`src/rtl/pc_ctrl_unit.sv`:
```
// Program-counter unit: PC/PC+INC registers, exception trap/ERET, halt FSM.
// Optional return-address stack enabled with the PC_RAS_EN macro.
module pc_ctrl_unit #(
   parameter int unsigned          ADDR_W    = 32,
   parameter logic [ADDR_W-1:0]    RESET_VEC = '0,
   parameter logic [ADDR_W-1:0]    TRAP_VEC  = ADDR_W'(32'h0000_0080),
   parameter int unsigned          INC       = 4,
   parameter int unsigned          RAS_DEPTH = 4
) (
   input  logic              clk,
   input  logic              reset,
   input  logic              pc_wre,
   input  logic [ADDR_W-1:0] pc_in,
   input  logic              exc,
   input  logic              eret,
   input  logic              halt,
   input  logic              resume,
   input  logic              call,
   input  logic              ret,
   output logic [ADDR_W-1:0] pc_out,
   output logic [ADDR_W-1:0] pc4,
   output logic [ADDR_W-1:0] epc,
   output logic              in_trap,
   output logic              halted
`ifdef PC_RAS_EN
   ,
   output logic              ras_empty
`endif
);

   localparam logic [ADDR_W-1:0] INC_V = ADDR_W'(INC);

   typedef enum logic {RUN, HALT} state_t;

   state_t            state_q, state_d;
   logic [ADDR_W-1:0] pc_q, pc_d, pc4_q, epc_q, epc_d;
   logic              in_trap_q, in_trap_d;
   logic              push, pop;
   logic              ras_hit;
   logic [ADDR_W-1:0] ras_top;

`ifdef PC_RAS_EN
   localparam int unsigned PTR_W = (RAS_DEPTH > 1) ? $clog2(RAS_DEPTH) : 1;
   localparam int unsigned CNT_W = PTR_W + 1;

   logic [ADDR_W-1:0] ras_mem [RAS_DEPTH];
   logic [PTR_W-1:0]  ptr_q, ptr_d, top_idx;
   logic [CNT_W-1:0]  cnt_q, cnt_d;

   assign top_idx   = ptr_q - PTR_W'(1);
   assign ras_top   = ras_mem[top_idx];
   assign ras_hit   = (cnt_q != '0);
   assign ras_empty = (cnt_q == '0);
`else
   logic unused_ras_inputs;
   assign unused_ras_inputs = call ^ ret;
   assign ras_top = '0;
   assign ras_hit = 1'b0;
`endif

   always_comb begin
      state_d   = state_q;
      pc_d      = pc_q;
      epc_d     = epc_q;
      in_trap_d = in_trap_q;
      push      = 1'b0;
      pop       = 1'b0;

      unique case (state_q)
         RUN:  if (halt && !resume) state_d = HALT;
         HALT: if (resume && !halt) state_d = RUN;
         default: state_d = RUN;
      endcase

      // Exceptions are taken in both states; a trap inside a trap keeps the first EPC.
      if (exc) begin
         pc_d      = TRAP_VEC;
         in_trap_d = 1'b1;
         if (!in_trap_q) epc_d = pc_q;
      end else if (state_q == RUN) begin
         if (eret && in_trap_q) begin
            pc_d      = epc_q;
            in_trap_d = 1'b0;
         end else if (!halt && pc_wre) begin
            push = call;
            if (ret && ras_hit) begin
               pc_d = ras_top;
               pop  = 1'b1;
            end else begin
               pc_d = pc_in;
            end
         end
      end
   end

   always_ff @(posedge clk) begin
      if (!reset) begin
         state_q   <= RUN;
         pc_q      <= RESET_VEC;
         pc4_q     <= RESET_VEC + INC_V;
         epc_q     <= '0;
         in_trap_q <= 1'b0;
      end else begin
         state_q   <= state_d;
         pc_q      <= pc_d;
         pc4_q     <= pc_d + INC_V;
         epc_q     <= epc_d;
         in_trap_q <= in_trap_d;
      end
   end

`ifdef PC_RAS_EN
   // Pop+push replaces the top in place; a push when full overwrites the oldest slot.
   always_comb begin
      ptr_d = ptr_q;
      cnt_d = cnt_q;
      unique case ({push, pop})
         2'b10: begin
            ptr_d = ptr_q + PTR_W'(1);
            if (cnt_q != CNT_W'(RAS_DEPTH)) cnt_d = cnt_q + CNT_W'(1);
         end
         2'b01: begin
            ptr_d = top_idx;
            cnt_d = cnt_q - CNT_W'(1);
         end
         default: ;
      endcase
   end

   always_ff @(posedge clk) begin
      if (!reset) begin
         ptr_q <= '0;
         cnt_q <= '0;
      end else begin
         ptr_q <= ptr_d;
         cnt_q <= cnt_d;
      end
   end

   always_ff @(posedge clk) begin
      if (reset && push) ras_mem[pop ? top_idx : ptr_q] <= pc4_q;
   end
`else
   logic unused_ras_ctl;
   assign unused_ras_ctl = push ^ pop ^ (|ras_top);
`endif

   assign pc_out  = pc_q;
   assign pc4     = pc4_q;
   assign epc     = epc_q;
   assign in_trap = in_trap_q;
   assign halted  = (state_q == HALT);

endmodule

```
`config.mk`:
```
export PLATFORM = ihp-sg13g2
export DESIGN_NAME = pc_ctrl_unit
export DESIGN_NICKNAME = d
export VERILOG_FILES = /design/src/rtl/pc_ctrl_unit.sv
export SDC_FILE = /design/constraint.sdc
export NUM_CORES = 1
export LEC_CHECK = 0
export ABC_AREA = 1
export BUFFER_PORTS_ARGS = -buffer_cell sg13g2_buf_2
export CORE_UTILIZATION = 57
export DETAILED_ROUTE_END_ITERATION = 8
export GPL_ROUTABILITY_DRIVEN = 1
export PLACE_DENSITY = 0.87
export SYNTH_ARGS = -nofsm -noshare
export SYNTH_HDL_FRONTEND = slang
export SYNTH_SLANG_ARGS = --single-unit
export TNS_END_PERCENT = 20
```
`constraint.sdc`:
```
create_clock -name clk -period 4.4 [get_ports clk]
set_input_delay 0 -clock clk [delete_from_list [all_inputs] [get_ports clk]]
set_output_delay 0 -clock clk [all_outputs]
set_load 0.01 [all_outputs]
```
After elaboration in Yosys (flattened, before gate mapping)
Cells that the tools add are included.

storage, ports and cells
  flip-flop bits (word level) = 98
  input port bits = 41
  output and inout bits = 98
  word-level logic and storage cells = 28

operators by class
  add/sub/neg operators = 1
  equality and inequality tests = 1
  multiplexer cells = 10
  bitwise logic cells = 2
  reductions and logical operators = 9

operators by type and width
  operator                                                          number
  32-bit 2-to-1 mux                                                 4
  32-bit by 3-bit adder with 32-bit output (second input constant)  1
  1-bit 2-to-1 mux                                                  5
  1-bit logical AND                                                 4
  2-bit AND reduction                                               2
  1-bit logical NOT                                                 2
  2-bit inequality test (second input constant)                     1
  1-bit inverter                                                    2
  1-bit case mux with 2 select lines                                1
  2-bit nonzero test                                                1

Logic depth before layout (Yosys ltp)
Gate-level depths: netlist of run 1.

  word-level depth = 7
  mapped depth = 19
  gate-level depth less buffers = 17

Least setup slack after synthesis of run 1
Ideal clock, no wire load.

  path type = register -> register
  from = reg in_trap_q (netlist: in_trap)
  to = reg pc4_q[30] (netlist: pc4[30])
  library setup time = 0.120 ns
  arrival = 2.256 ns
  required time = 4.280 ns
  setup slack = 2.024 ns
  cell stages (with the launch flop) = 20
  path buffers = 3
  period minus slack after synthesis = 2.376 ns
  path through = dfrbpq_1 buf_8 nand3_1 buf_4 nand2_2 buf_8 nand2_1 nand2_1 nor2b_2 nand4_1 nor3_2 nand4_1 nor3_2 nand4_1 nor3_2 nand3_1 nor3_2 nand2_1 nand2_1 nor2b_2

on the way
  word-level cells in the longest chain between the ends = 5

ends and longest elaborated chain
  what                                      RTL line  RTL
  start: declaration                        37        logic in_trap_q, in_trap_d;
  start signal: assignment                  108       in_trap_q <= in_trap_d;
  1-bit logical AND                         81        if (eret && in_trap_q) begin
  32-bit 2-to-1 mux                         81
  32-bit 2-to-1 mux                         80        end else if (state_q == RUN) begin
  32-bit 2-to-1 mux                         76        if (exc) begin
  32-bit by 3-bit adder with 32-bit output  106       pc4_q <= pc_d + INC_V;
  end signal: assignment                    100       pc4_q <= RESET_VEC + INC_V;
  end signal: assignment                    106
  end: declaration                          36        logic [ADDR_W-1:0] pc_q, pc_d, pc4_q, epc_q, epc_d;

Every way passes these cells.
A chain may end at the register's enable or synchronous reset.

Final worst setup path of run 1
Same ends and word-level chain as after synthesis.

==> results of run 1 <==
==> metal layers <==
layer | GRT usage | vias to the layer above
Metal1 | - | 2268
Metal2 | 0.295 | 1952
Metal3 | 0.150 | 186
Metal4 | 0.00506 | 2
Metal5 | 0 | -
==> final cells by class <==
| class | count | share of cell area |
|---|---|---|
| timing repair buffer | 196 | 0.171 |
| sequential | 96 | 0.424 |
| inverter | 73 | 0.0363 |
| clock buffer | 17 | 0.0354 |
| tie | 96 | 0.0629 |
| multi-input combinational | 337 | 0.270 |
==> kinds of logic (layout without fill, tap and decap cells) <==
logic type | Yosys count | count (layout) | synth area share
buf+inv | 103 | 286 | 0.0798
flops | 96 | 96 | 0.562
simple gates | 201 | 201 | 0.202
mux | 6 | 6 | 0.0130
compound gates | 130 | 130 | 0.142
other cells | 1 | 96 | 0.000867
==> cell usage in the layout (no fill, tap or decap), drive strengths merged <==
cell	count
nor2	89
a221oi	1
nand3	10
nand3b	6
nand2	36
nor3	22
nand4	3
buf	188
dlygate4sd3	25
mux2	6
and3	1
o21ai	54
nor2b	17
inv	73
and2	8
tiehi	96
nand2b	8
a22oi	2
nor4	1
a21oi	73
dfrbpq	96
==> worst paths after layout <==
kind	from	end	slack, ns	cells after the start
min reg2reg	pc_out[19]	epc[19]	0.31	2
max	in_trap	pc4[30]	1.21	18
max reg2reg	in_trap	pc4[30]	1.21	18
min	pc_in[12]	pc_out[12]	0.01	5
==> per-stage QoR <==
step                area, µm²  total power (µW)
finish                  11100              1930
global route            11100              2000
CTS                     11100              1940
detailed placement      10300              1450
global placement        10300              1440
floorplan                9060              1370
==> tightest hold or removal path: cells and delay by family <==
family	cells	cell delay [ns]
simple gates	2	0.11
buf+inv	1	0.06
compound gates	2	0.15
==> registers in the layout (all words and copies together) (netlist names) <==
signal	cells
in_trap	1
pc4	30
pc_out	32
epc	32
halted	1
==> power breakdown <==
group          internal, µW  total, µW  switching [µW]
Sequential             1230       1250            19.4
Combinational          84.5        202             117
Clock                   274        479             205
Total                  1590       1930             341
==> what timing repair did <==
| item | CTS | global route |
|---|---|---|
| hold buffers | 25 | 0 |
| setup buffers | 0 | 0 |
| hold endpoints to repair | 30 | 0 |
==> key figures, run 1 <==
Floorplanning
  – Core Area: 14100 µm²
  – # Taps: 0
  – Die Area: 24400 µm²
  – Starting Density: 0.593
  – Die span in x: 156 µm
  – Die Ht: 156 µm
  – # IOs: 139
  – Row Count: 31

Power and ir drop
  – Leak pwr: 0.261 µW
  – PwrDens: 175 nW/µm²
  – Peak supply drop: 2.37 mV

Finish
  – Area growth, synth to finish: 32.4%
  – Final Core Density: 0.785
  – Share of cells above drive strength 1: 0.205
  – Non-filler instance count after layout: 815
  – FF/Latch Area: 4700 µm²
  – # nets final: 858
  – # diodes: 0
  – FILL cells: 600
  – Multi-input combinational cell area: 2990 µm²

CTS
  – Clk buf depth: 2
  – Cts repair resizes: 0
  – Root buf cell: buf_4
  – CTS Buf Count: 17
  – Clock Latency Late Sink: 0.34 ns
  – CTS clk-pin slew, worst paths: 0.04 ns
  – CTS tree: done
  – Htree depth: 4
  – TritonCTS Sinks: 96

Detailed routing
  – Vias per std cell: 5.41
  – WL Metal2: 10.6 mm
  – Top Layer Used: Metal5
  – DRC: 0
  – Pre-Repair DR Iteration Count: 5
  – Detail Route Metal4 WL: 1.03 mm
  – Via count: 4408
  – Wire per inst: 23.7 µm
  – ANT nets after route: 0
  – WL final: 19.3 mm
  – 1st-iter DRT viols: 320
  – Metal3 routed wirelength: 7.65 mm

Critical path
  – Arrival time at the worst endpoint: 3.41 ns
  – Crit path capture type: flop
  – CP Max Fanout: 8
  – CP peak stage delay: 0.27 ns
  – Worst path cell trace: nand3_1 -> nand2_2 -> buf_1 -> buf_1 -> buf_1 -> buf_1 -> nor2_1 -> nand3b_1 -> inv_1 -> nand3b_1 -> nor3_2 -> nand4_1 -> nor3_2 -> nand3_1 -> nor3_2 -> nand2_1 -> nand2_1 -> nor2b_2
  – Setup crit start kind: flop
  – Critical path's most frequent cell: buf_1
  – Buffers & Inverters on Critical Path: 5
  – Setup CP Type: flop to flop
  – Slowest cell on the critical path: dfrbpq_1
  – WP data required: 4.62 ns
  – Family with the most delay on the worst path: simple AND/OR/NAND/NOR gates

Synthesis
  – Register bit count reported by yosys: 96
  – Prevailing post-synth register cell: dfrbpq_1
  – Synth top cells by count: dfrbpq_1 (96), nor2_1 (88), a21oi_1 (73)
  – Syn Inst Count: 537
  – Synth top area cells: dfrbpq_1 (56%), a21oi_1 (7.9%), nor2_1 (7.6%)
  – Sequential fraction of the synthesis area: 0.562
  – Mean post-synth cell area: 15.6 µm²
  – Yosys top cell by area: dfrbpq_1
  – Yosys cell types: 27
  – Syn Std Cell Area: 8370 µm²
  – YS warnings: 1
  – Cell with the most instances after synthesis: dfrbpq_1
  – Share of the synthesized area in the top cell type: 0.562

GRT
  – Largest net degree at the start of global routing: 17
  – First-pass GRT wire length: 29.6 mm
  – Global-route usage over all layers: 0.108
  – Initial antenna violation count: 0
  – Vias in the first global route: 4363
  – Overflow after GRT: 0

Placed design
  – Dpl ws: 1.30 ns
  – GPL Wtd Cong: 0.537
  – I/O Buffers: 136
  – Placed insts: 773
  – HPWL Detailed: 15.2 mm

Timing
  – Max-fanout violation count: 1
  – Skew final: 0.00316 ns
  – Rel. slew slack: 0.873
  – Worst Tran Pin Value: 0.319 ns
  – Fmax: 314 MHz
  – Setup TNS: 0 ns
  – Fin crit share: 0.724
  – Slew Limit Fails: 0
  – Fin crit period: 3.19 ns
  – Setup WS post-layout: 1.21 ns
  – RSZ-0062 raised after global routing: false
  – Final setup fails: 0
  – Endpoints failing hold: 0
  – Hold_ws: 0.0148 ns

Worst hold path
  – Worst min path class: input port to flop

Flow run
  – Max Cap Viol: 0

Status
  – Status: finished with violations
  – Failing checks: fanout limit
Power figures use the tool's default switching activity.
==> run 2: changes to the inputs <==
- CORE_UTILIZATION: 57 -> 53
- PLACE_DENSITY: 0.87 -> 0.82
- clock period: 4.4 -> 3 ns (I/O delays scaled with it)
==> run 2 against run 1 <==
  * The flow still finishes with violations (fanout limit)
  * Via count is 0.66% lower
  * Sequential share of layout area is 0.34 points lower
  * First-iteration DRC count is 16% lower
  * Final cell count is 1.3% higher
  * Register-to-register slack worse by 0.93 ns
  * Combinational power is 47% higher
  * Critical path type unchanged
  * Critical endpoint is now pc4[29]
==> key figures, run 2 (synthesized netlist as in run 1, its figures left out) <==
Floorplanning
  – Die Ht: 161 µm
  – # IOs: 139
  – Starting Density: 0.552
  – Die span in x: 161 µm
  – Core Area: 15200 µm²
  – Die Area: 25800 µm²
  – # Taps: 0
  – Row Count: 32

GRT
  – Initial antenna violation count: 0
  – First-pass GRT wire length: 29.8 mm
  – Global-route usage over all layers: 0.101
  – Largest net degree at the start of global routing: 17
  – Vias in the first global route: 4376
  – Overflow after GRT: 0

Timing
  – Setup TNS: 0 ns
  – Fin crit share: 0.906
  – Fin crit period: 2.72 ns
  – Max-fanout violation count: 1
  – Worst Tran Pin Value: 0.350 ns
  – Endpoints failing hold: 0
  – Fmax: 368 MHz
  – Hold_ws: 0.00803 ns
  – Skew final: 0.00348 ns
  – Rel. slew slack: 0.860
  – Final setup fails: 0
  – Slew Limit Fails: 0

Finish
  – Final Core Density: 0.737
  – Area growth, synth to finish: 33.5%
  – Most frequent cells in the layout: buf_2 (143), dfrbpq_1 (96), tiehi (96)
  – # nets final: 869
  – # diodes: 0
  – FILL cells: 688
  – Share of cells above drive strength 1: 0.212
  – Most common cell after layout, fill and taps aside: buf_2

Status
  – Status: finished with violations
  – Failing checks: fanout limit

Critical path
  – Setup crit start kind: flop
  – CP Max Fanout: 7
  – Crit path capture type: flop
  – Slowest cell on the critical path: dfrbpq_1
  – WP data required: 3.21 ns
  – Arrival time at the worst endpoint: 2.92 ns
  – Worst R2R Setup Slack: 0.28 ns
  – CP peak stage delay: 0.21 ns
  – Family with the most delay on the worst path: simple AND/OR/NAND/NOR gates
  – Worst path cell trace: inv_1 -> nand3_1 -> nand2_2 -> buf_2 -> inv_4 -> nor2_2 -> nor2_1 -> nand4_1 -> buf_2 -> nor3_2 -> nand4_1 -> buf_2 -> nor3_2 -> nand4_1 -> nor3_2 -> nand3_1 -> buf_4 -> nor3_2 -> and2_1 -> nor2_1 -> nor2_1
  – Setup CP Type: flop to flop
  – Critical Path Source: halted
  – Critical path's most frequent cell: nor3_2
  – FF-to-FF path depth: 21
  – Reg2Reg Launch Point: halted
  – FF-to-FF End: pc4[29]
  – Buffers & Inverters on Critical Path: 6

CTS
  – CTS tree: done
  – Clock Latency Late Sink: 0.33 ns
  – Root buf cell: buf_4
  – CTS Buf Count: 17
  – TritonCTS Sinks: 96
  – Htree depth: 4
  – Clk buf depth: 2
  – CTS clk-pin slew, worst paths: 0.03 ns

Detailed routing
  – ANT nets after route: 0
  – Via count: 4379
  – Vias per std cell: 5.30
  – Detail Route Metal4 WL: 746 µm
  – DRC: 0
  – WL final: 19.3 mm
  – Metal3 routed wirelength: 8.45 mm
  – Wire per inst: 23.4 µm
  – 1st-iter DRT viols: 269
  – Pre-Repair DR Iteration Count: 5
  – WL Metal2: 10.1 mm

Placed design
  – I/O Buffers: 136
  – GPL Wtd Cong: 0.550
  – HPWL Detailed: 15.3 mm

Worst hold path
  – Min-Delay Endpoint: pc_out[15]
  – Worst min path class: input port to flop
  – Start point of the worst hold path: pc_in[15]
  – Hold Path Stages: 4

Flow run
  – Max Cap Viol: 0

Power and ir drop
  – Peak supply drop: 3.02 mV
  – PwrDens: 254 nW/µm²
  – Leak pwr: 0.318 µW
==> run 2: cell count changes in the layout (fill, tap and decap cells not counted), sizes merged <==
cell / before / now
dlygate4sd3: 25 / 24
buf: 188 / 200
==> run 2: through the flow <==
stage	total power (µW)	std cells	setup slack [ns]	cell area (µm²)
2_1_floorplan	2010	632	0.624	9060
3_3_place_gp	2120	775	0.195	10300
3_5_place_dp	2130	775	0.0470	10300
4_1_cts	2840	816	0.0467	11100
5_1_grt	2930	826	-0.0869	11200
6_report	2840	826	0.281	11200
==> run 2: where the power goes <==
part           switching [µW]  internal [µW]  total (µW)
Combinational             170            125         296
Clock                     301            402         703
Sequential               28.4           1810        1840
==> run 2: routing by layer <==
layer	GRT usage	vias to the layer above	part of all wire
Metal4	0.00140	0	0.039
Metal2	0.255	1948	0.52
Metal1	-	2287	-
Metal5	0	-	0
Metal3	0.158	144	0.44
==> run 2: layout make-up <==
type	instances	area (µm²)	share of cell area
clock buffer	17	392	0.0351
inverter	73	403	0.0361
multi-input combinational	337	2990	0.268
sequential	96	4700	0.421
tie	96	697	0.0624
timing repair buffer	207	1990	0.178
==> run 2: worst max path at each step <==
stage          cells after the start  slack [ns]       to
2_1_floorplan                     19        0.62  pc4[30]
3_3_place_gp                      17        0.20  pc4[30]
3_5_place_dp                      17        0.05  pc4[29]
4_1_cts                           17        0.05  pc4[29]
5_1_grt                           19       -0.09  pc4[30]
6_report                          21        0.28  pc4[29]
==> run 2: what timing repair did <==
item                                    CTS  global route
hold endpoints to repair                 22             0
endpoints found under the setup margin    0             6
resized for setup                         0             3
setup buffers                             0            10
hold buffers                             24             0
==> run 2: tightest hold or removal path: stages <==
cell and delay (ns):
buf_2 0.05, mux2_1 0.08, a21oi_1 0.09, nor2_1 0.05
==> run 3: changes to the inputs <==
--- a/config.mk
+++ b/config.mk
@@ -9,2 +9,3 @@
 export BUFFER_PORTS_ARGS = -buffer_cell sg13g2_buf_2
+export CAP_MARGIN = 20
 export CORE_UTILIZATION = 53
==> constraint.sdc (replaced) <==
create_clock -name clk -period 3 [get_ports clk]
set_input_delay 0.3 -clock clk [delete_from_list [all_inputs] [get_ports clk]]
set_output_delay 0.3 -clock clk [all_outputs]
set_load 0.01 [all_outputs]
==> run 3 against run 2 <==
  * The run still ends with fanout limit unresolved
  * Non-clock buffer count down 21
  * Sequential power about the same
  * Critical path depth down 2
  * Largest cell class unchanged
  * Die area unchanged
  * Clock skew up 0.0011 ns
  * Highest routed layer is now Metal5
==> key figures, run 3 (synthesized netlist as in run 1, its figures left out) <==
CTS
  – CTS clk-pin slew, worst paths: 0.04 ns
  – TritonCTS Sinks: 96
  – Clock Latency Late Sink: 0.33 ns
  – Hold-fix buffers, CTS: 0
  – Clk buf depth: 2
  – CTS Buf Count: 17
  – Htree depth: 4
  – Root buf cell: buf_4
  – CTS tree: done

Critical path
  – Slowest cell on the critical path: nand4_1
  – WP data required: 3.21 ns
  – Worst path cell trace: inv_1 -> nand3_1 -> nand2_2 -> buf_2 -> inv_4 -> nor2_2 -> nor2_1 -> nand4_1 -> nor3_2 -> nand4_1 -> nor3_2 -> nand4_1 -> nor3_2 -> nand3_1 -> buf_4 -> nor3_2 -> and2_1 -> nor2_1 -> nor2_1
  – CP Max Fanout: 8
  – Critical path's most frequent cell: nor3_2
  – Arrival time at the worst endpoint: 2.98 ns
  – Setup crit start kind: flop
  – Crit path capture type: flop
  – Setup CP Type: flop to flop
  – CP peak stage delay: 0.23 ns

Status
  – Failing checks: fanout limit
  – Status: finished with violations

Finish
  – Multi-input combinational cell area: 2990 µm²
  – FILL cells: 739
  – Most frequent cells in the layout: buf_2 (140), dfrbpq_1 (96), tiehi (96)
  – # nets final: 848
  – Area growth, synth to finish: 29.0%
  – # diodes: 0
  – Most common cell after layout, fill and taps aside: buf_2
  – Non-filler instance count after layout: 805
  – FF/Latch Area: 4700 µm²
  – Share of cells above drive strength 1: 0.214

Detailed routing
  – ANT nets after route: 0
  – 1st-iter DRT viols: 239
  – Wire per inst: 23.7 µm
  – DRC: 0
  – WL Metal2: 10.3 mm
  – Metal3 routed wirelength: 7.98 mm
  – WL final: 19.1 mm
  – Detail Route Metal4 WL: 777 µm
  – Via count: 4259
  – Vias per std cell: 5.29
  – Pre-Repair DR Iteration Count: 4

Power and ir drop
  – Peak supply drop: 2.96 mV
  – Switching Share: 0.176
  – Comb power frac: 0.098
  – Seq pwr share: 0.652
  – Total Power Consumption: 2820 µW
  – Clock share of power: 0.249
  – PwrDens: 261 nW/µm²
  – P_int: 2320 µW
  – Leak pwr: 0.326 µW
  – P_sw: 495 µW

GRT
  – First-pass GRT wire length: 29.2 mm
  – Largest net degree at the start of global routing: 17
  – Initial antenna violation count: 0
  – Vias in the first global route: 4309
  – Global-route usage over all layers: 0.100
  – Overflow after GRT: 0

Timing
  – Skew final: 0.00462 ns
  – Max-fanout violation count: 1
  – Hold_ws: 0.171 ns
  – Fin crit share: 0.924
  – Fmax: 361 MHz
  – Setup WS post-layout: 0.228 ns
  – Fin crit period: 2.77 ns
  – Rel. slew slack: 0.881
  – Final setup fails: 0
  – Setup TNS: 0 ns
  – Slew Limit Fails: 0
  – Worst Tran Pin Value: 0.299 ns
  – Endpoints failing hold: 0

Flow run
  – Max Cap Viol: 0

Placed design
  – Placed insts: 781
  – I/O Buffers: 136
  – HPWL Detailed: 15.4 mm
  – Dpl ws: -0.163 ns
  – GPL Wtd Cong: 0.536

Floorplanning
  – Starting Density: 0.552
  – Die Area: 25800 µm²
  – Core Area: 15200 µm²
  – # IOs: 139
  – # Taps: 0
  – Die span in x: 161 µm
  – Row Count: 32
  – Die Ht: 161 µm

Worst hold path
  – Worst min path class: input port to flop
run 3: cell count changes in the layout (fill, tap and decap cells not counted), sizes merged:
cell and change:
dlygate4sd3 -24, buf +3
run 3: power by group through the flow:
stage	logic [µW]	registers, µW	clock network (µW)
after floorplan	148	1860	0
after global placement	265	1850	0
after detailed placement	273	1860	0
after CTS	275	1840	715
after global routing	311	1840	766
final	277	1840	702
run 3: layout make-up:
type,instances,area share
Sequential cell,96,0.436
Multi-Input combinational cell,337,0.277
Timing Repair Buffer,186,0.149
Tie cell,96,0.0645
Inverter,73,0.0373
Clock buffer,17,0.0363
run 3: metal layers:
metal   vias to the layer above  part of all wire  GRT usage
Metal1                     2255                 -          -
Metal2                     1854              0.54      0.263
Metal4                        2             0.041    0.00315
Metal3                      148              0.42      0.149
Metal5                        -           0.00026          0
run 3: path summary, 6_finish.rpt:
check,start,end,slack (ns),cells after the start
max,halted,pc4[29],0.23,19
min,resume,halted,0.17,4
max reg2reg,halted,pc4[29],0.23,19
min reg2reg,pc_out[16],epc[16],0.31,2
run 3: worst max-delay path, delay by kind of cell (launching register included):
| kind | cells | cell delay, ns |
|---|---|---|
| and+or+nand+nor | 15 | 2.06 |
| buffers and inverters | 4 | 0.41 |
| DFF | 1 | 0.21 |
run 3: per-stage QoR:
stage | utilization | cell area (µm²)
after floorplan | - | 9060
after global placement | 0.682 | 10300
after detailed placement | 0.682 | 10300
after CTS | 0.709 | 10700
after global routing | 0.713 | 10800
final | 0.713 | 10800
run 3: what timing repair did:
item	4_1_cts	5_1_grt
gates resized for setup	0	3
setup buffers	1	6
setup endpoints to repair	2	6
pin swaps	1	4
